Note: the PDK is modified. The flow below ran on ASAP7 with modified .lib files, in which the cells' delays, pin capacitances and power were randomly rescaled. The results are therefore not those of the original ASAP7. The other PDK files (.lef, .gds, wire RC) are unchanged.

[config.mk]
export PLATFORM = asap7
export DESIGN_NAME = traffic_lamp_monitor
export DESIGN_NICKNAME = d
export VERILOG_FILES = /design/src/rtl/traffic_pkg.sv /design/src/rtl/lamp_phase_tracker.sv /design/src/rtl/traffic_lamp_monitor.sv
export SDC_FILE = /design/constraint.sdc
export NUM_CORES = 1
export LEC_CHECK = 0
export BC_NLDM_LIB_FILES = /design/modified/asap7sc7p5t_AO_RVT_FF_nldm_211120.lib /design/modified/asap7sc7p5t_INVBUF_RVT_FF_nldm_220122.lib /design/modified/asap7sc7p5t_OA_RVT_FF_nldm_211120.lib /design/modified/asap7sc7p5t_SIMPLE_RVT_FF_nldm_211120.lib /design/modified/asap7sc7p5t_SEQ_RVT_FF_nldm_220123.lib
export BUFFER_PORTS_ARGS = -buffer_cell BUFx2_ASAP7_75t_R
export CAP_MARGIN = 20
export CORE_ASPECT_RATIO = 1.2
export CORE_MARGIN = 1
export CORE_UTILIZATION = 50
export CORNER = BC
export CTS_CLUSTER_DIAMETER = 15
export CTS_CLUSTER_SIZE = 25
export DETAILED_ROUTE_END_ITERATION = 8
export GPL_TIMING_DRIVEN = 0
export PLACE_DENSITY_LB_ADDON = 0.2
export RECOVER_POWER = 100
export SLEW_MARGIN = 20
export SYNTH_ARGS = -nofsm -noshare
export SYNTH_HDL_FRONTEND = slang
export SYNTH_SLANG_ARGS = --single-unit
[constraint.sdc]
# times in ps, capacitances in fF
create_clock -name clk -period 375 [get_ports clk]
set_input_delay 37.5 -clock clk [delete_from_list [all_inputs] [get_ports clk]]
set_output_delay 37.5 -clock clk [all_outputs]
set_load 2 [all_outputs]
[src/rtl/traffic_pkg.sv]
`default_nettype none
// +--------------------------------------------------------------------------+
// | traffic_pkg: phase encoding, error-bit indices and lamp decode helper    |
// | Revision: 1.0                                                            |
// +--------------------------------------------------------------------------+
package traffic_pkg;

    typedef enum logic [1:0] {
        PH_UNK = 2'b00,
        PH_GRN = 2'b01,
        PH_YEL = 2'b10,
        PH_RED = 2'b11
    } phase_e;

    localparam int ERR_W        = 5;
    localparam int ERR_LAMP_A   = 0;
    localparam int ERR_LAMP_B   = 1;
    localparam int ERR_CONFLICT = 2;
    localparam int ERR_SEQ      = 3;
    localparam int ERR_STARVE   = 4;

    typedef struct packed {
        logic ra;
        logic ya;
        logic ga;
        logic rb;
        logic yb;
        logic gb;
        logic ta;
        logic tb;
    } lamp_sample_t;

    // Any pattern other than exactly one lamp lit decodes as UNK.
    function automatic phase_e decode_lamps(input logic r, input logic y, input logic g);
        case ({r, y, g})
            3'b100:  return PH_RED;
            3'b010:  return PH_YEL;
            3'b001:  return PH_GRN;
            default: return PH_UNK;
        endcase
    endfunction

endpackage
`default_nettype wire

[src/rtl/lamp_phase_tracker.sv]
`default_nettype none
// +--------------------------------------------------------------------------+
// | lamp_phase_tracker: per-approach decode, phase tracker, yellow dwell     |
// | and lamp/sequence error pulses                                           |
// | Revision: 1.0                                                            |
// +--------------------------------------------------------------------------+
module lamp_phase_tracker
    import traffic_pkg::*;
#(
    parameter int YEL_MIN = 1,
    parameter int YEL_MAX = 1
) (
    input  logic   clk,
    input  logic   reset,
    input  logic   en,
    input  logic   lamp_r,
    input  logic   lamp_y,
    input  logic   lamp_g,
    output phase_e phase,
    output phase_e dec_phase,
    output logic   lamp_err,
    output logic   seq_err,
    output logic   red_to_grn
);

    localparam logic [7:0] YEL_MIN_C = 8'(YEL_MIN);
    localparam logic [7:0] YEL_MAX_C = 8'(YEL_MAX);

    phase_e     phase_q, phase_d;
    logic [7:0] dwell_q, dwell_d;

    always_ff @(posedge clk or negedge reset) begin
        if (!reset) begin
            phase_q <= PH_UNK;
            dwell_q <= '0;
        end else begin
            phase_q <= phase_d;
            dwell_q <= dwell_d;
        end
    end

    always_comb begin
        phase_d    = phase_q;
        dwell_d    = dwell_q;
        lamp_err   = 1'b0;
        seq_err    = 1'b0;
        red_to_grn = 1'b0;
        dec_phase  = decode_lamps(lamp_r, lamp_y, lamp_g);
        if (en) begin
            if (dec_phase == PH_UNK) begin
                lamp_err = 1'b1;
                phase_d  = PH_UNK;
                dwell_d  = '0;
            end else begin
                phase_d = dec_phase;
                // From UNK any valid phase is a silent resync.
                case (phase_q)
                    PH_GRN: begin
                        if (dec_phase == PH_RED) seq_err = 1'b1;
                    end
                    PH_YEL: begin
                        if (dec_phase == PH_GRN) seq_err = 1'b1;
                        if (dec_phase == PH_RED && dwell_q < YEL_MIN_C) seq_err = 1'b1;
                    end
                    PH_RED: begin
                        if (dec_phase == PH_YEL) seq_err = 1'b1;
                        if (dec_phase == PH_GRN) red_to_grn = 1'b1;
                    end
                    default: ;
                endcase
                if (dec_phase == PH_YEL) begin
                    if (phase_q == PH_YEL) begin
                        dwell_d = (dwell_q == 8'hFF) ? dwell_q : dwell_q + 8'd1;
                    end else begin
                        dwell_d = 8'd1;
                    end
                    if (dwell_d > YEL_MAX_C) seq_err = 1'b1;
                end else begin
                    dwell_d = '0;
                end
            end
        end
    end

    assign phase = phase_q;

endmodule
`default_nettype wire

[src/rtl/traffic_lamp_monitor.sv]
`default_nettype none
// +--------------------------------------------------------------------------+
// | traffic_lamp_monitor: passive lamp-side checker for a two-approach       |
// | intersection. Optional starvation watchdog: TRAFFIC_LAMP_MON_STARVE_EN   |
// | Revision: 1.0                                                            |
// +--------------------------------------------------------------------------+
module traffic_lamp_monitor
    import traffic_pkg::*;
#(
    parameter int YEL_MIN  = 1,
    parameter int YEL_MAX  = 1,
    parameter int MAX_WAIT = 16,
    parameter int CNT_W    = 16
) (
    input  logic             clk,
    input  logic             reset,
    input  logic             clr,
    input  logic             Ra,
    input  logic             Ya,
    input  logic             Ga,
    input  logic             Rb,
    input  logic             Yb,
    input  logic             Gb,
    input  logic             Ta,
    input  logic             Tb,
    output logic [1:0]       phase_a,
    output logic [1:0]       phase_b,
    output logic [ERR_W-1:0] err,
    output logic             err_any,
    output logic [CNT_W-1:0] cycle_count
);

    lamp_sample_t     samp_q, samp_d;
    logic             samp_vld_q, samp_vld_d;
    logic [ERR_W-1:0] err_q, err_d, err_new;
    logic [CNT_W-1:0] cycle_count_q, cycle_count_d;

    phase_e phase_a_w, phase_b_w, dec_a, dec_b;
    logic   lamp_err_a, lamp_err_b, seq_err_a, seq_err_b;
    logic   r2g_a, unused_r2g_b;
    logic   starve;

    always_ff @(posedge clk or negedge reset) begin
        if (!reset) begin
            samp_q        <= '0;
            samp_vld_q    <= 1'b0;
            err_q         <= '0;
            cycle_count_q <= '0;
        end else begin
            samp_q        <= samp_d;
            samp_vld_q    <= samp_vld_d;
            err_q         <= err_d;
            cycle_count_q <= cycle_count_d;
        end
    end

    lamp_phase_tracker #(.YEL_MIN(YEL_MIN), .YEL_MAX(YEL_MAX)) u_trk_a (
        .clk       (clk),
        .reset     (reset),
        .en        (samp_vld_q),
        .lamp_r    (samp_q.ra),
        .lamp_y    (samp_q.ya),
        .lamp_g    (samp_q.ga),
        .phase     (phase_a_w),
        .dec_phase (dec_a),
        .lamp_err  (lamp_err_a),
        .seq_err   (seq_err_a),
        .red_to_grn(r2g_a)
    );

    lamp_phase_tracker #(.YEL_MIN(YEL_MIN), .YEL_MAX(YEL_MAX)) u_trk_b (
        .clk       (clk),
        .reset     (reset),
        .en        (samp_vld_q),
        .lamp_r    (samp_q.rb),
        .lamp_y    (samp_q.yb),
        .lamp_g    (samp_q.gb),
        .phase     (phase_b_w),
        .dec_phase (dec_b),
        .lamp_err  (lamp_err_b),
        .seq_err   (seq_err_b),
        .red_to_grn(unused_r2g_b)
    );

`ifdef TRAFFIC_LAMP_MON_STARVE_EN
    localparam int                WAIT_W   = $clog2(MAX_WAIT + 1);
    localparam logic [WAIT_W-1:0] WAIT_LIM = WAIT_W'(MAX_WAIT);

    logic [WAIT_W-1:0] wait_a_q, wait_a_d, wait_b_q, wait_b_d;

    always_ff @(posedge clk or negedge reset) begin
        if (!reset) begin
            wait_a_q <= '0;
            wait_b_q <= '0;
        end else begin
            wait_a_q <= wait_a_d;
            wait_b_q <= wait_b_d;
        end
    end

    // Each counter holds at the limit so the flag keeps re-asserting while starved.
    always_comb begin
        wait_a_d = '0;
        wait_b_d = '0;
        if (phase_a_w == PH_GRN && samp_q.tb) begin
            wait_a_d = (wait_a_q == WAIT_LIM) ? wait_a_q : wait_a_q + WAIT_W'(1);
        end
        if (phase_b_w == PH_GRN && samp_q.ta) begin
            wait_b_d = (wait_b_q == WAIT_LIM) ? wait_b_q : wait_b_q + WAIT_W'(1);
        end
        starve = (wait_a_d == WAIT_LIM) || (wait_b_d == WAIT_LIM);
    end
`else
    logic unused_wd_inputs;
    assign unused_wd_inputs = ^{samp_q.ta, samp_q.tb, 1'(MAX_WAIT)};
    assign starve           = 1'b0;
`endif

    always_comb begin
        samp_d     = '{ra: Ra, ya: Ya, ga: Ga, rb: Rb, yb: Yb, gb: Gb, ta: Ta, tb: Tb};
        samp_vld_d = 1'b1;

        err_new               = '0;
        err_new[ERR_LAMP_A]   = lamp_err_a;
        err_new[ERR_LAMP_B]   = lamp_err_b;
        err_new[ERR_CONFLICT] = samp_vld_q && (dec_a != PH_UNK) && (dec_b != PH_UNK)
                                && (dec_a != PH_RED) && (dec_b != PH_RED);
        err_new[ERR_SEQ]      = seq_err_a | seq_err_b;
        err_new[ERR_STARVE]   = starve;
        // A new error in the clear cycle survives; a count increment does not.
        err_d = (clr ? '0 : err_q) | err_new;

        cycle_count_d = cycle_count_q;
        if (clr) begin
            cycle_count_d = '0;
        end else if (r2g_a && cycle_count_q != {CNT_W{1'b1}}) begin
            cycle_count_d = cycle_count_q + CNT_W'(1);
        end
    end

    assign phase_a     = phase_a_w;
    assign phase_b     = phase_b_w;
    assign err         = err_q;
    assign err_any     = |err_q;
    assign cycle_count = cycle_count_q;

endmodule
`default_nettype wire

[asap7_excerpts/config.mk]
# From asap7/config.mk (excerpt)
# A value set with ?= is a default, which the design's own settings replace.
export DONT_USE_CELLS          = *x1p*_ASAP7* *xp*_ASAP7*
export DONT_USE_CELLS          += SDF* ICG*
export PLACE_DENSITY ?= 0.60
export MIN_ROUTING_LAYER       ?= M2
export MIN_CLK_ROUTING_LAYER   ?= M4
export MAX_ROUTING_LAYER       ?= M7
[asap7_excerpts/tech.lef]
# From asap7/lef/asap7_tech_1x_201209.lef (excerpt)
LAYER M2
  TYPE ROUTING ;
  DIRECTION HORIZONTAL ;
  WIDTH 0.018 ;
  PITCH 0.045 0.036 ;
END M2
LAYER M3
  TYPE ROUTING ;
  DIRECTION VERTICAL ;
  PITCH 0.036 ;
  WIDTH 0.018 ;
END M3
LAYER M4
  TYPE ROUTING ;
  DIRECTION HORIZONTAL ;
  PITCH 0.048 ;
  WIDTH 0.024 ;
END M4
LAYER M5
  TYPE ROUTING ;
  DIRECTION VERTICAL ;
  PITCH 0.048 ;
  WIDTH 0.024 ;
END M5
LAYER M6
  TYPE ROUTING ;
  DIRECTION HORIZONTAL ;
  PITCH 0.064 ;
  WIDTH 0.032 ;
END M6
LAYER M7
  TYPE ROUTING ;
  DIRECTION VERTICAL ;
  PITCH 0.064 ;
  WIDTH 0.032 ;
  TYPE ROUTING ;
  DIRECTION VERTICAL ;
END M7
# From asap7/lef/asap7sc7p5t_28_R_1x_220121a.lef (excerpt)
SITE asap7sc7p5t
  CLASS CORE ;
  SIZE 0.054 BY 0.270 ;
END asap7sc7p5t
[asap7_excerpts/setRC.tcl]
# From asap7/setRC.tcl (excerpt)
# kohm/um and fF/um, for estimates until the routed wires are extracted.
set_layer_rc -layer M2 -resistance 4.62311E-02 -capacitance 1.84542E-01
set_layer_rc -layer M3 -resistance 3.63251E-02 -capacitance 1.53955E-01
set_layer_rc -layer M4 -resistance 2.03083E-02 -capacitance 1.89434E-01
set_layer_rc -layer M5 -resistance 1.93005E-02 -capacitance 1.71593E-01
set_layer_rc -layer M6 -resistance 1.18619E-02 -capacitance 1.76146E-01
set_layer_rc -layer M7 -resistance 1.25311E-02 -capacitance 1.47030E-01
set_wire_rc -signal -resistance 3.23151E-02 -capacitance 1.73323E-01
set_wire_rc -clock -resistance 5.13971E-02 -capacitance 1.44549E-01
[asap7_excerpts/modified/cells.lib]
/* Modified .lib (not the original ASAP7 values) */
/* An excerpt, not the whole library; the values are the modified ones that the flow read. Cells:
   for some kinds of gate, the type with the most instances after synthesis (run 1). It also covers
   part of the worst setup path after synthesis (run 1). Some of that path's arcs have their delay
   table, with only the index points near the path's slews and loads. Of an arc's conditions, only
   those that set its delay on the path are kept. The other tables are samples, cut to their first
   index points. All files have the units and conditions of the first. Everything else is left out.
   */
/* /design/modified/asap7sc7p5t_AO_RVT_FF_nldm_211120.lib (modified) */
library (asap7sc7p5t_AO_RVT_FF_nldm_211120) {
  delay_model : table_lookup;
  capacitive_load_unit (1,ff);
  leakage_power_unit : "1pW";
  time_unit : "1ps";
  voltage_unit : "1V";
  input_threshold_pct_fall : 50;
  input_threshold_pct_rise : 50;
  nom_voltage : 0.77;
  output_threshold_pct_fall : 50;
  output_threshold_pct_rise : 50;
  slew_lower_threshold_pct_fall : 10;
  slew_lower_threshold_pct_rise : 10;
  slew_upper_threshold_pct_fall : 90;
  slew_upper_threshold_pct_rise : 90;
  lu_table_template (delay_template_7x7_x1) {
    variable_1 : input_net_transition;
    variable_2 : total_output_net_capacitance;
  }
  power_lut_template (power_template_7x7_x1) {
    variable_1 : input_transition_time;
    variable_2 : total_output_net_capacitance;
  }
  cell (AO21x1_ASAP7_75t_R) {
    area : 0.08748;
    leakage_power () {
      value : 60.6912;
    }
    pin (Y) {
      direction : output;
      function : "(A1 * A2) + (B)";
      timing () {
        related_pin : "B";
        timing_sense : positive_unate;
        timing_type : combinational;
        when : "(!A1 * !A2)";
        cell_rise (delay_template_7x7_x1) {
          index_1 ("20, 40");
          index_2 ("0.72, 1.44, 2.88");
          values ( \
            "21.0221, 24.1662, 30.1127", \
            "25.3106, 28.4523, 34.3652" \
          );
        }
      }
      internal_power () {
        related_pin : "B";
        when : "(!A1 * !A2)";
        rise_power (power_template_7x7_x1) {
          index_1 ("5, 10, 20");
          index_2 ("0.72, 1.44");
          values ( \
            "0.0660184, 0.0691242", \
            "0.0628485, 0.0654041", \
            "0.0609924, 0.063309" \
          );
        }
      }
    }
    pin (A1) {
      direction : input;
      capacitance : 0.440206;
    }
    pin (A2) {
      direction : input;
      capacitance : 0.450263;
    }
    pin (B) {
      direction : input;
      capacitance : 0.450469;
    }
  }
  cell (AO32x1_ASAP7_75t_R) {
    area : 0.11664;
    pin (Y) {
      direction : output;
      function : "(A1 * A2 * A3) + (B1 * B2)";
      timing () {
        related_pin : "A3";
        timing_sense : positive_unate;
        timing_type : combinational;
        when : "(A1 * A2 * !B1 * !B2)";
        cell_rise (delay_template_7x7_x1) {
          index_1 ("5, 10, 20, 40");
          index_2 ("0.72, 1.44, 2.88");
          values ( \
            "25.8384, 29.652, 36.2371", \
            "26.9345, 30.7537, 37.3488", \
            "28.8014, 32.6162, 39.2251", \
            "31.7198, 35.5478, 42.1252" \
          );
        }
      }
    }
    pin (A1) {
      direction : input;
      capacitance : 0.394712;
    }
    pin (A2) {
      direction : input;
      capacitance : 0.333513;
    }
    pin (A3) {
      direction : input;
      capacitance : 0.367388;
    }
    pin (B1) {
      direction : input;
      capacitance : 0.344995;
    }
    pin (B2) {
      direction : input;
      capacitance : 0.314593;
    }
  }
}
/* /design/modified/asap7sc7p5t_INVBUF_RVT_FF_nldm_220122.lib (modified) */
library (asap7sc7p5t_INVBUF_RVT_FF_nldm_211120) {
  lu_table_template (delay_template_7x7_x1) {
    variable_1 : input_net_transition;
    variable_2 : total_output_net_capacitance;
  }
  power_lut_template (power_template_7x7_x1) {
    variable_1 : input_transition_time;
    variable_2 : total_output_net_capacitance;
  }
  cell (BUFx2_ASAP7_75t_R) {
    area : 0.0729;
    leakage_power () {
      value : 54.7965;
    }
    pin (Y) {
      direction : output;
      function : "A";
      timing () {
        related_pin : "A";
        timing_sense : positive_unate;
        timing_type : combinational;
        cell_rise (delay_template_7x7_x1) {
          index_1 ("5, 10, 20");
          index_2 ("1.44, 2.88");
          values ( \
            "12.448, 14.6914", \
            "13.9437, 16.1814", \
            "16.5945, 18.8182" \
          );
        }
      }
    }
    pin (A) {
      direction : input;
      capacitance : 0.478945;
    }
  }
  cell (INVx1_ASAP7_75t_R) {
    area : 0.04374;
    leakage_power () {
      value : 21.8529;
    }
    pin (Y) {
      direction : output;
      function : "!A";
      timing () {
        related_pin : "A";
        timing_sense : negative_unate;
        timing_type : combinational;
        cell_rise (delay_template_7x7_x1) {
          index_1 ("5, 10");
          index_2 ("0.72, 1.44, 2.88");
          values ( \
            "4.63325, 6.39499, 9.84474", \
            "5.95176, 7.89517, 11.3294" \
          );
        }
      }
      internal_power () {
        related_pin : "A";
        rise_power (power_template_7x7_x1) {
          index_1 ("5, 10, 20");
          index_2 ("0.72, 1.44, 2.88");
          values ( \
            "0.104596, 0.107725, 0.110291", \
            "0.100708, 0.102591, 0.104497", \
            "0.102066, 0.102802, 0.103416" \
          );
        }
      }
    }
    pin (A) {
      direction : input;
      capacitance : 0.499113;
    }
  }
}
/* /design/modified/asap7sc7p5t_OA_RVT_FF_nldm_211120.lib (modified) */
library (asap7sc7p5t_OA_RVT_FF_nldm_211120) {
  lu_table_template (delay_template_7x7_x1) {
    variable_1 : input_net_transition;
    variable_2 : total_output_net_capacitance;
  }
  cell (OA21x2_ASAP7_75t_R) {
    area : 0.10206;
    leakage_power () {
      value : 78.1394;
    }
    pin (Y) {
      direction : output;
      function : "(A1 * B) + (A2 * B)";
      timing () {
        related_pin : "A1";
        timing_sense : positive_unate;
        timing_type : combinational;
        cell_rise (delay_template_7x7_x1) {
          index_1 ("5, 10, 20");
          index_2 ("1.44, 2.88, 5.76");
          values ( \
            "24.617, 28.5999, 35.4225", \
            "26.9172, 30.9011, 37.7183", \
            "31.3273, 35.2702, 42.0735" \
          );
        }
      }
    }
    pin (A1) {
      direction : input;
      capacitance : 0.544154;
    }
    pin (A2) {
      direction : input;
      capacitance : 0.570671;
    }
    pin (B) {
      direction : input;
      capacitance : 0.559962;
    }
  }
}
/* /design/modified/asap7sc7p5t_SIMPLE_RVT_FF_nldm_211120.lib (modified) */
library (asap7sc7p5t_SIMPLE_RVT_FF_nldm_250407) {
  lu_table_template (delay_template_7x7) {
    variable_1 : input_net_transition;
    variable_2 : total_output_net_capacitance;
  }
  cell (AND3x1_ASAP7_75t_R) {
    area : 0.08748;
    cell_leakage_power : 41.2687;
    leakage_power () {
      value : 41.2687;
    }
    pin (Y) {
      direction : output;
      function : "(A * B * C)";
      timing () {
        related_pin : "A";
        timing_sense : positive_unate;
        timing_type : combinational;
        cell_rise (delay_template_7x7) {
          index_1 ("5, 10");
          index_2 ("0.72, 1.44");
          values ( \
            "16.0344, 18.6404", \
            "17.3127, 19.9042" \
          );
        }
      }
    }
    pin (A) {
      direction : input;
      capacitance : 0.679455;
    }
    pin (B) {
      direction : input;
      capacitance : 0.636945;
    }
    pin (C) {
      direction : input;
      capacitance : 0.671234;
    }
  }
  cell (NAND2x1_ASAP7_75t_R) {
    area : 0.08748;
    cell_leakage_power : 41.623;
    leakage_power () {
      value : 41.623;
    }
    pin (Y) {
      direction : output;
      function : "(!A) + (!B)";
      timing () {
        related_pin : "A";
        timing_sense : negative_unate;
        timing_type : combinational;
        cell_rise (delay_template_7x7) {
          index_1 ("5, 10");
          index_2 ("0.72, 1.44, 2.88");
          values ( \
            "11.8651, 14.9285, 20.8834", \
            "14.3728, 17.4545, 23.45" \
          );
        }
      }
    }
    pin (A) {
      direction : input;
      capacitance : 1.12214;
    }
    pin (B) {
      direction : input;
      capacitance : 1.12377;
    }
  }
  cell (NOR2x1_ASAP7_75t_R) {
    area : 0.08748;
    cell_leakage_power : 33.0285;
    leakage_power () {
      value : 33.0285;
    }
    pin (Y) {
      direction : output;
      function : "(!A * !B)";
      timing () {
        related_pin : "B";
        timing_sense : negative_unate;
        timing_type : combinational;
        cell_rise (delay_template_7x7) {
          index_1 ("10, 20, 40");
          index_2 ("1.44, 2.88");
          values ( \
            "11.4104, 16.0273", \
            "14.402, 19.8058", \
            "18.278, 25.3339" \
          );
        }
      }
    }
    pin (A) {
      direction : input;
      capacitance : 0.849763;
    }
    pin (B) {
      direction : input;
      capacitance : 0.861268;
    }
  }
  cell (OR3x1_ASAP7_75t_R) {
    area : 0.08748;
    cell_leakage_power : 31.3069;
    leakage_power () {
      value : 31.3069;
    }
    pin (Y) {
      direction : output;
      function : "(A) + (B) + (C)";
    }
    pin (A) {
      direction : input;
      capacitance : 0.588326;
    }
    pin (B) {
      direction : input;
      capacitance : 0.551868;
    }
    pin (C) {
      direction : input;
      capacitance : 0.581641;
    }
  }
  cell (OR5x1_ASAP7_75t_R) {
    area : 0.11664;
    pin (Y) {
      direction : output;
      function : "(A) + (B) + (C) + (D) + (E)";
      timing () {
        related_pin : "A";
        timing_sense : positive_unate;
        timing_type : combinational;
        cell_fall (delay_template_7x7) {
          index_1 ("40, 80");
          index_2 ("1.44, 2.88");
          values ( \
            "43.1447, 49.2331", \
            "51.8872, 58.0175" \
          );
        }
      }
    }
    pin (A) {
      direction : input;
      capacitance : 0.510606;
    }
    pin (B) {
      direction : input;
      capacitance : 0.47023;
    }
    pin (C) {
      direction : input;
      capacitance : 0.468427;
    }
    pin (D) {
      direction : input;
      capacitance : 0.468792;
    }
    pin (E) {
      direction : input;
      capacitance : 0.505484;
    }
  }
  cell (TIEHIx1_ASAP7_75t_R) {
    area : 0.04374;
    cell_leakage_power : 0.33729;
    leakage_power () {
      value : 0.33729;
    }
    pin (H) {
      direction : output;
      function : "1";
    }
  }
  cell (XOR2x2_ASAP7_75t_R) {
    area : 0.16038;
    cell_leakage_power : 78.86;
    leakage_power () {
      value : 78.86;
    }
    pin (Y) {
      direction : output;
      function : "(A * !B) + (!A * B)";
      timing () {
        related_pin : "A";
        timing_sense : non_unate;
        timing_type : combinational;
        cell_rise (delay_template_7x7) {
          index_1 ("5, 10");
          index_2 ("1.44, 2.88");
          values ( \
            "24.175, 26.8806", \
            "25.7107, 28.4206" \
          );
        }
      }
    }
    pin (A) {
      direction : input;
      capacitance : 0.726953;
    }
    pin (B) {
      direction : input;
      capacitance : 0.78967;
    }
  }
}
/* /design/modified/asap7sc7p5t_SEQ_RVT_FF_nldm_220123.lib (modified) */
library (asap7sc7p5t_SEQ_RVT_FF_nldm_220123) {
  lu_table_template (delay_template_7x7) {
    variable_1 : input_net_transition;
    variable_2 : total_output_net_capacitance;
  }
  power_lut_template (passive_power_template_7x1) {
    variable_1 : input_transition_time;
  }
  cell (DFFASRHQNx1_ASAP7_75t_R) {
    area : 0.37908;
    leakage_power () {
      value : 116.309;
    }
    pin (QN) {
      direction : output;
      function : "IQN";
      timing () {
        related_pin : "CLK";
        timing_sense : non_unate;
        timing_type : rising_edge;
        cell_fall (delay_template_7x7) {
          index_1 ("5, 10");
          index_2 ("2.88, 5.76");
          values ( \
            "70.6025, 85.1487", \
            "72.9247, 87.4666" \
          );
        }
      }
    }
    pin (CLK) {
      direction : input;
      capacitance : 0.347175;
      internal_power () {
        when : "(!D * !RESETN * !SETN * !QN)";
        rise_power (passive_power_template_7x1) {
          index_1 ("5, 10");
          values ( \
            "0.277635, 0.273618" \
          );
        }
      }
    }
    pin (D) {
      direction : input;
      capacitance : 0.430166;
    }
    pin (RESETN) {
      direction : input;
      capacitance : 0.554007;
    }
    pin (SETN) {
      direction : input;
      capacitance : 0.803477;
    }
    ff (IQN,IQNN) {
      clear : "!SETN";
      clocked_on : "CLK";
      next_state : "!D";
      preset : "!RESETN";
    }
  }
}
The following results are with the modified .lib, not the original.
* Use of the excerpt's cells after synthesis (run 1)
** Cells by type
- INVx1 :: count 48, area of all instances 2.100 µm²
- DFFASRHQNx1 :: count 47, area of all instances 17.817 µm²
- AO21x1 :: count 32, area of all instances 2.799 µm²
- AND3x1 :: count 24, area of all instances 2.100 µm²
- BUFx2 :: count 17, area of all instances 1.239 µm²
- OR3x1 :: count 15, area of all instances 1.312 µm²
- NOR2x1 :: count 12, area of all instances 1.050 µm²
- OA21x2 :: count 11, area of all instances 1.123 µm²
- NAND2x1 :: count 11, area of all instances 0.962 µm²
- XOR2x2 :: count 6, area of all instances 0.962 µm²
- AO32x1 :: count 5, area of all instances 0.583 µm²
- OR5x1 :: count 5, area of all instances 0.583 µm²
- TIEHIx1 :: count 1, area of all instances 0.044 µm²
- other types (20) :: count 76, area of all instances 8.384 µm²
- all cells :: count 310, area of all instances 41.057 µm²

* Cell delays on the worst setup path before layout (run 1)
Ideal clock, no wire load.
** Start of the path
- Path type :: register to register
- Clock arrival at the launching flip-flop :: 0.0 ps
** Arcs
- DFFASRHQNx1 :: timing arc CLK to QN, edges rise to fall, input slew 0.0 ps, output load 3.82 fF, arc delay 73.0 ps
- OR5x1 :: timing arc A to Y, edges fall to fall, input slew 47.3 ps, output load 2.66 fF, arc delay 49.9 ps
- OR3x1 :: timing arc C to Y, edges fall to fall, input slew 25.9 ps, output load 4.70 fF, arc delay 40.9 ps
- NOR2x1 :: timing arc B to Y, edges fall to rise, input slew 33.3 ps, output load 1.45 fF, arc delay 17.0 ps
- AO21x1 :: timing arc B to Y, edges rise to rise, input slew 22.0 ps, output load 0.37 fF, arc delay 19.9 ps
- AO32x1 :: timing arc A3 to Y, edges rise to rise, input slew 10.1 ps, output load 0.48 fF, arc delay 25.7 ps
- BUFx2 :: timing arc A to Y, edges rise to rise, input slew 12.9 ps, output load 0.43 fF, arc delay 13.1 ps
** At the end point
- Data arrival time :: 239.6 ps
- Required time :: 353.1 ps
- Path slack :: 113.5 ps

The following results are with the modified .lib, not the original.
==> flow_metrics.tcl, run 1 <==
set metrics [dict create \
    die-height_um 11.9 \
    postCtsSetupBuffers 0 \
    yosys-top-cells-area "DFFASRHQNx1 (43%), AO21x1 (6.8%), AND3x1 (5.1%)" \
    vias 3139 \
    combPwrFrac_pct 18.4 \
    core_um2 79.8 \
    synth_cells 310 \
    r2r_cells 6 \
    design_area_um2 49.1 \
    period_share_pct 76.8 \
    clockRootBuffer "BUFx2" \
    placed_cells 461 \
    use_m2_pct 16.7 \
    relSlewSlack_pct 65.3 \
    p_seq_share_pct 49.4 \
    path_buf_inv 1 \
    clk_pin_slew_worst_paths_ps 27 \
    routedWlPerCell_um 1.66 \
    ys_types 33 \
    critPathArrivalTime_ps 308 \
    crit_chain "OR5x1 > OR3x1 > NOR2x1 > AO21x1 > AO32x1 > BUFx2" \
    p_switching_mw 0.0822 \
    fp.dieW_um 10.3 \
    cts_max_path_buffers 2 \
    layout_common_cells "BUFx2 (69), INVx1 (48), TIEHIx1 (48)" \
    via_per_inst 6.51 \
    drc 0 \
    cp_max_fo 7 \
    synth-seq-cells 47 \
    globalRoutem3Util_pct 19.1 \
    crit_path_max_incr_delay_ps 89 \
    total_power_mw 0.214 \
    drt_first_pass_iters 3 \
    p_int_mw 0.132 \
    drt_iter0_drc 62 \
    grt_pass1_wl_um 1340 \
    swShare_pct 38.4 \
    worstSetupPathDepth 6 \
    ys_warn_count 1 \
    final_common_cell "BUFx2" \
    layout.nets 420 \
    fin_worst_skew_ps 3.96 \
    drv_cap 0 \
    avgSynthCellArea_um2 0.132 \
    critical_path_class "flop to flop" \
    clk_latency_ps 38 \
    htreeDepth 2 \
    setup-tns-final_ps 0 \
    ys_seq_area_share_pct 43.4 \
    grt_start_max_net_pins 48 \
    tightest_slew_ps 111 \
    layout.cells.non_filler 482 \
    end_kind "flop" \
    drt_wl_total_um 800 \
    setup-violations-final 0 \
    finalHoldViolations 0 \
    fillers 480 \
    crit_required_ps 395 \
    start_kind "flop" \
    drv_slew 0 \
    status "finished clean" \
    start_util_pct 51.5 \
    leakagePower_nw 15.0 \
    io_pins 37 \
    grt_use_total_pct 8.26 \
    hold-path-cell-count 2 \
    p_per_area_nw_per_um2 4360 \
    grt_overflow 0 \
    numCtsBuffers 5 \
    rows 36 \
    die_area_um2 123 \
    diodes 0 \
    syn_area_um2 41.1 \
    syn_to_final_growth_pct 19.6 \
    crit_slowest_cell "DFFASRHQNx1" \
    cpLargestDelayFamily "simple AND/OR/NAND/NOR gates" \
    synth_top_area_share_pct 43.4 \
    p_clk_share_pct 32.2 \
    dp_hpwl_um 587 \
    grtUsagem4_pct 1.85 \
    synth_top_area_cell "DFFASRHQNx1" \
    hold_path_class "primary input to flop" \
    cts_tree "done" \
    cts_sinks 47 \
    drive_above_1_share_pct 27.6 \
    grt_pass1_vias 2964 \
    top_usage_layer "M3" \
    ant_nets 0 \
    timing.fmax_ghz 3.47 \
    peakVddDrop_uv 1660 \
    dpl_cell_area_um2 47.5 \
    io_buffers 32 \
    finalCriticalPeriod_ps 288 \
    ctsResizeCount 0 \
    rsz0062_at_grt "false" \
    place.gp.congestion 0.589 \
]
==> per-layer routing <==
| layer | part of all wire [%] | up-vias | wire length [µm] |
|---|---|---|---|
| M7 | 0 | - | 0 |
| M6 | 0 | 0 | 0 |
| M5 | 2.9 | 0 | 23 |
| M4 | 7.2 | 19 | 58 |
| M3 | 54 | 178 | 435 |
| M2 | 35 | 1722 | 283 |
| M1 | - | 1220 | - |
==> cell type report <==
| cell class | count | area, µm² | share of cell area, % |
|---|---|---|---|
| flip-flops and latches | 47 | 17.8 | 36.3 |
| clock buffers | 6 | 0.510 | 1.04 |
| well taps | 72 | 2.10 | 4.28 |
| plain buffers | 20 | 1.47 | 3.00 |
| clock inverters | 2 | 0.175 | 0.356 |
| repair buffers | 45 | 3.28 | 6.68 |
| inverters | 48 | 2.10 | 4.28 |
| multi-input cells | 193 | 19.5 | 39.7 |
| tie cells | 49 | 2.14 | 4.37 |
==> repair_timing <==
action                                 CTS  global route
hold buffers                            12             1
endpoints found under the hold margin    6             1
setup endpoints to repair                0             0
==> registers in the layout, summed over array words and instances (netlist names) <==
name	flops
u_trk_b.phase	2
samp_q	6
u_trk_a.phase	2
u_trk_a.dwell_q	8
samp_vld_q	1
cycle_count	16
err	4
u_trk_b.dwell_q	8
==> metrics by stage <==
step / worst slack [ps] / util [%] / hold WS [ps]
5_1_grt: 81.0 / 61.5 / 4.78
6_report: 87.0 / 61.5 / 5.31
3_5_place_dp: 99.5 / 59.6 / 33.1
4_1_cts: 91.7 / 61.5 / 1.48
3_3_place_gp: 97.6 / 59.6 / 33.1
2_1_floorplan: 114 / - / 12.0
==> power groups by stage <==
stage	Combinational, mW	Sequential (mW)	Clock, mW
6_report	0.0394	0.106	0.0691
5_1_grt	0.0423	0.106	0.0745
4_1_cts	0.0393	0.106	0.0702
3_5_place_dp	0.0375	0.109	0
3_3_place_gp	0.0372	0.109	0
2_1_floorplan	0.0279	0.108	0
==> cell usage after synthesis (all sizes together) <==
library cell and count:
AND2 12, AND3 24, AND4 11, AND5 7, AO21 32, AO22 1, AO221 1, AO222 1
AO31 1, AO32 5, AOI21 5, AOI211 1, AOI22 1, BUF 20, DFFASRHQN 47, INV 48
NAND2 11, NOR2 13, NOR3 1, OA21 11, OA211 1, OA31 1, OAI21 8, OAI22 2
OR2 7, OR3 15, OR4 10, OR5 5, TIEHI 1, TIELO 1, XOR2 6
==> final timing paths <==
path,from,endpoint,slack (ps)
max in group asynchronous,reset,u_trk_b.dwell_q[5],336
min in group asynchronous,reset,u_trk_a.dwell_q[2],9
worst min register to register,cycle_count[15],cycle_count[15],63
worst max-delay path,u_trk_a.dwell_q[0],u_trk_a.dwell_q[1],87
worst max register to register,u_trk_a.dwell_q[0],u_trk_a.dwell_q[1],87
worst min-delay path,clr,cycle_count[15],5
==> cell families after synthesis <==
logic type	count (synthesis)	synth area share, %
other	2	0.213
AOI/OAI and AO/OA	71	18.6
buffers and inverters	68	8.77
DFF	47	43.4
and+or+nand+nor	116	26.6
xor gates and xnor gates	6	2.34
No activity file was read; power rests on OpenSTA's default activity.
==> run 2: changes to the inputs <==
Settings changed: ABC_AREA set to 1.
Clock period 375 ps to 230 ps, I/O delays scaled along.
The following results are with the modified .lib, not the original.
==> flow_metrics.tcl, run 2 <==
set metrics [dict create \
    cp-endpoint "cycle_count[14]" \
    avgSynthCellArea_um2 0.128 \
    final_common_cell "INVx1" \
    clk_latency_ps 36 \
    rsz0062_at_grt "true" \
    layout.nets 510 \
    hold_path_class "primary input to asynchronous set/reset pin" \
    r2r_cells 10 \
    regToRegStartpoint "cycle_count[5]" \
    finalHoldViolations 0 \
    synth_top_area_cell "DFFASRHQNx1" \
    fp.dieW_um 10.7 \
    ff2ff_setup_slack_ps -29 \
    crit_required_ps 250 \
    io_pins 37 \
    dp_hpwl_um 595 \
    core_um2 88.6 \
    fin_util_pct 65.7 \
    yosysMostFrequentCell "INVx1" \
    layout_common_cells "INVx1 (84), BUFx2 (74), TIEHIx1 (48)" \
    relSlewSlack_pct 64.9 \
    ys_types 30 \
    leakagePower_nw 20.6 \
    io_buffers 33 \
    ant_nets 0 \
    routedWlPerCell_um 1.50 \
    crit_path_max_incr_delay_ps 76 \
    cts_sinks 47 \
    htreeDepth 2 \
    setup-violations-final 17 \
    total_power_mw 0.394 \
    cp_max_fo 4 \
    start_kind "flop" \
    synth_cells 356 \
    critical_path_class "flop to flop" \
    ys_top_cells_by_count "INVx1 (88), DFFASRHQNx1 (47), NOR2x1 (45)" \
    drv_slew 0 \
    failed_checks "negative setup slack" \
    drc 0 \
    fillers 507 \
    fin_worst_skew_ps 2.70 \
    largest_reg_flops 16 \
    startpoint "cycle_count[5]" \
    drt_iter0_drc 45 \
    placed_cells 512 \
    layout.cells.non_filler 576 \
    finalCriticalPeriod_ps 259 \
    grt_use_total_pct 8.46 \
    clockRootBuffer "BUFx2" \
    synth_top_area_share_pct 39.2 \
    synth-seq-cells 47 \
    cts_max_path_buffers 2 \
    grt_overflow 0 \
    syn_to_final_growth_pct 28.1 \
    vias 3327 \
    drive_above_1_share_pct 35.6 \
    rows 38 \
    place.gp.congestion 0.574 \
    setup_ws_ps -28.8 \
    ys_warn_count 1 \
    clk_pin_slew_worst_paths_ps 23 \
    syn_area_um2 45.5 \
    end_kind "flop" \
    diodes 0 \
    status "finished, violations left" \
    timing.fmax_ghz 3.86 \
    p_per_area_nw_per_um2 6760 \
    peakVddDrop_uv 2710 \
    numCtsBuffers 5 \
    ys.flop_type "DFFASRHQNx1" \
    die-height_um 12.4 \
    yosys-top-cells-area "DFFASRHQNx1 (39%), NOR2x1 (8.7%), INVx1 (8.5%)" \
    grt_pass1_vias 3223 \
    cts_tree "done" \
    dp_slack_ps -64.4 \
    ys_seq_area_share_pct 39.2 \
    grt_pass1_wl_um 1450 \
    drv_cap 0 \
    crit_slowest_cell "DFFASRHQNx1" \
    async_flop_share_pct 100 \
    critPathArrivalTime_ps 279 \
    start_util_pct 51.3 \
    grt_start_max_net_pins 37 \
    r2r_end "cycle_count[14]" \
    via_per_inst 5.78 \
    crit_chain "NOR2x2 > NAND2x2 > NOR3x2 > AND4x2 > AND4x2 > NOR2x2 > BUFx6f > NOR3x2 > NOR2x1 > INVx1" \
    tightest_slew_ps 112 \
    die_area_um2 133 \
    period_share_pct 113 \
    drt_first_pass_iters 3 \
    drt_wl_total_um 864 \
]
run 2: worst min path at each step:
stage                               to  slack [ps]  cells past startpoint
floorplan               cycle_count[0]          -3                      0
global placement             samp_q[5]          19                      1
detailed placement           samp_q[6]          19                      1
CTS                          samp_q[3]           2                      3
global route        u_trk_b.dwell_q[3]           4                      3
finish              u_trk_b.dwell_q[0]         0.8                      3
run 2: area by class of cell:
| class | count | area, µm² | area share [%] |
|---|---|---|---|
| Multi-Input combinational cell | 206 | 23.3 | 40.0 |
| Sequential cell | 47 | 17.8 | 30.6 |
| Timing Repair Buffer | 89 | 7.10 | 12.2 |
| Buffer | 11 | 0.831 | 1.43 |
| Clock buffer | 8 | 0.787 | 1.35 |
| Inverter | 90 | 4.04 | 6.93 |
| Tie cell | 49 | 2.14 | 3.68 |
| Tap cell | 76 | 2.22 | 3.80 |
run 2: report_power, final:
group,internal (mW),switching [mW],total (mW),leakage [nW]
clock network,0.0413,0.0769,0.118,0.356
registers,0.174,0.00730,0.181,3.05
logic,0.0316,0.0629,0.0945,17.2
total,0.247,0.147,0.394,20.6
run 2: repair_timing:
item	in CTS	in global routing
hold endpoints to repair	53	0
hold buffers	21	0
gates resized for setup	6	8
pin swaps	4	3
setup endpoints to repair	23	19
setup buffers	28	8
run 2: stage by stage:
step / instance area, µm² / hold WS [ps] / TNS [ps]
3_3_place_gp: 52.3 / 18.6 / -830
5_1_grt: 58.3 / 3.90 / -543
4_1_cts: 57.7 / 2.10 / -405
2_1_floorplan: 47.7 / -2.52 / -547
3_5_place_dp: 52.3 / 18.6 / -859
6_report: 58.3 / 0.789 / -394
run 2: critical path, delay by kind of cell, from the launching register on:
family	cells	cell delay (ps)
buffers and inverters	2	24
flip-flops	1	76
AND/OR/NAND/NOR	8	140
run 2: kinds of logic (layout without fill, tap and decap cells):
kind of cell           count (synthesis)  in the layout  share of synthesized area [%]
AND/OR/NAND/NOR                      131            131                           29.9
XOR/XNOR                               6              6                           2.12
other                                  2             49                          0.192
buffers and inverters                101            198                           10.5
flip-flops                            47             47                           39.2
AO/OA/AOI/OAI                         69             69                           18.1
run 2: per-layer routing:
layer  vias to the layer above  track usage (%)  wire length, µm
M7                           -                0                0
M4                          21             2.27               81
M3                         167             18.9              463
M1                        1353                -                -
M2                        1786             17.4              299
M5                           0             2.30               20
M6                           0                0                0
==> run 3: changes to the inputs <==
Settings changed: ABC_AREA 1 to not set, CTS_CLUSTER_DIAMETER 15 to not set, HOLD_SLACK_MARGIN set to 2.0.
The following results are with the modified .lib, not the original.
==> flow_metrics.tcl, run 3 (synthesis gave the netlist of run 1 again) <==
set metrics [dict create \
    period_share_pct 109 \
    r2r_cells 6 \
    regToRegStartpoint "cycle_count[4]" \
    layout_common_cells "BUFx2 (83), TIEHIx1 (48), INVx1 (47), DFFASRHQNx1 (47), BUFx3 (37)" \
    cp-endpoint "cycle_count[6]" \
    relSlewSlack_pct 65.7 \
    end_kind "flop" \
    drt-m2-wl_um 304 \
    drv_slew 0 \
    setup-violations-final 20 \
    cts_max_path_buffers 2 \
    critPathArrivalTime_ps 273 \
    cts_tree "done" \
    syn_to_final_growth_pct 31.9 \
    drt_wl_total_um 885 \
    clk_latency_ps 39 \
    wl_m4_um 65 \
    ff2ff_setup_slack_ps -21 \
    drt_iter0_drc 78 \
    start_util_pct 51.5 \
    p_clk_share_pct 30.9 \
    drc 0 \
    via_per_inst 6.44 \
    core_um2 79.8 \
    status "finished, violations left" \
    clk_pin_slew_worst_paths_ps 29 \
    clockRootBuffer "BUFx2" \
    vias 3446 \
    tightest_slew_ps 110 \
    htreeDepth 2 \
    peakVddDrop_uv 2230 \
    layout.nets 473 \
    drv_cap 0 \
    grt_overflow 0 \
    cp_max_fo 5 \
    routedWlPerCell_um 1.65 \
    critical_path_class "flop to flop" \
    rsz0062_at_grt "true" \
    drt_first_pass_iters 6 \
    io_pins 37 \
    ant_nets 0 \
    fin_worst_skew_ps 4.97 \
    place.gp.congestion 0.553 \
    timing.fmax_ghz 3.98 \
    fp.dieW_um 10.3 \
    grt_use_total_pct 9.12 \
    p_seq_share_pct 48.0 \
    crit_required_ps 252 \
    dp_slack_ps -41.0 \
    largest_reg_flops 16 \
    dp_hpwl_um 589 \
    hold_path_class "primary input to asynchronous set/reset pin" \
    grt_pass1_vias 3273 \
    dr_wl_m3_um 489 \
    dpl_cell_area_um2 48.1 \
    total_power_mw 0.352 \
    io_buffers 32 \
    drive_above_1_share_pct 38.2 \
    startpoint "cycle_count[4]" \
    grt_start_max_net_pins 48 \
    p_switching_mw 0.139 \
    layout.cells.non_filler 535 \
    r2r_end "cycle_count[6]" \
    p_per_area_nw_per_um2 6500 \
    failed_checks "negative setup slack" \
    p_int_mw 0.213 \
    start_kind "flop" \
    design_area_um2 54.2 \
    numCtsBuffers 5 \
    die_area_um2 123 \
    fin_util_pct 67.9 \
    finalHoldViolations 0 \
    cts_sinks 47 \
    rows 36 \
    finalCriticalPeriod_ps 251 \
    final_common_cell "BUFx2" \
    grt_pass1_wl_um 1470 \
    combPwrFrac_pct 21.1 \
    die-height_um 11.9 \
    swShare_pct 39.4 \
    diodes 0 \
    placed_cells 461 \
    leakagePower_nw 19.7 \
    setup_ws_ps -21.4 \
    maxUsedRoutingLayer "M5" \
]
[run 3: cell types whose count changed in the layout (fill, tap and decap cells not counted), sizes merged, moves of 12 or more]
cell   before  now
NOR2       49   13
AO21        4   32
AOI21      21    5
OR3         0   15
INV        90   51
NOR3       20    1
AND2       24   12
BUF       108  123
[run 3: power groups by stage]
stage	registers, mW	clock network [mW]	logic [mW]
after floorplan	0.176	0	0.0456
after global placement	0.177	0	0.0608
after detailed placement	0.178	0	0.0611
after CTS	0.169	0.111	0.0737
after global routing	0.170	0.119	0.0789
final	0.169	0.109	0.0743
[run 3: layout make-up]
cell class                      count  area (µm²)
Tap cell                           72        2.10
Clock inverter                      3       0.277
Tie cell                           49        2.14
Multi-Input combinational cell    193        20.0
Inverter                           48        2.11
Sequential cell                    47        17.8
Timing Repair Buffer              102        8.03
Fill cell                         448        25.6
Buffer                             16        1.33
Clock buffer                        5       0.365
[run 3: how the worst min path moves through the flow]
stage                      from                 end  slack, ps
after floorplan           reset      cycle_count[0]         -3
after global placement       Rb           samp_q[4]         19
after detailed placement     Rb           samp_q[4]         19
after CTS                    Ga           samp_q[5]          6
after global routing         Gb           samp_q[2]          5
final                     reset  u_trk_a.dwell_q[3]          5
[run 3: metal layers]
metal / vias to the layer above / global-route usage (%)
M6: 0 / 0
M4: 30 / 1.94
M7: - / 0
M1: 1326 / -
M5: 0 / 2.58
M2: 1900 / 18.1
M3: 190 / 21.4
[run 3: repair_timing]
action / CTS / global route
cloned: 1 / 0
pin swaps: 20 / 12
hold endpoints to repair: 57 / 0
hold buffers: 22 / 0
endpoints found under the setup margin: 29 / 22
setup buffers: 45 / 3
gates resized for setup: 3 / 1
[run 3: stage by stage]
step / hold WS [ps] / TNS, ps
final: 5.05 / -296
after CTS: 5.74 / -183
after global placement: 18.6 / -670
after floorplan: -2.52 / -342
after global routing: 4.58 / -366
after detailed placement: 18.6 / -680
[run 3: critical path, cell delays in order, from the launching register on]
cell	delay, ps
DFFASRHQNx1	72
OR5x1	51
OR3x1	30
OR2x2	27
BUFx6f	15
AO21x1	22
AOI21x1	14
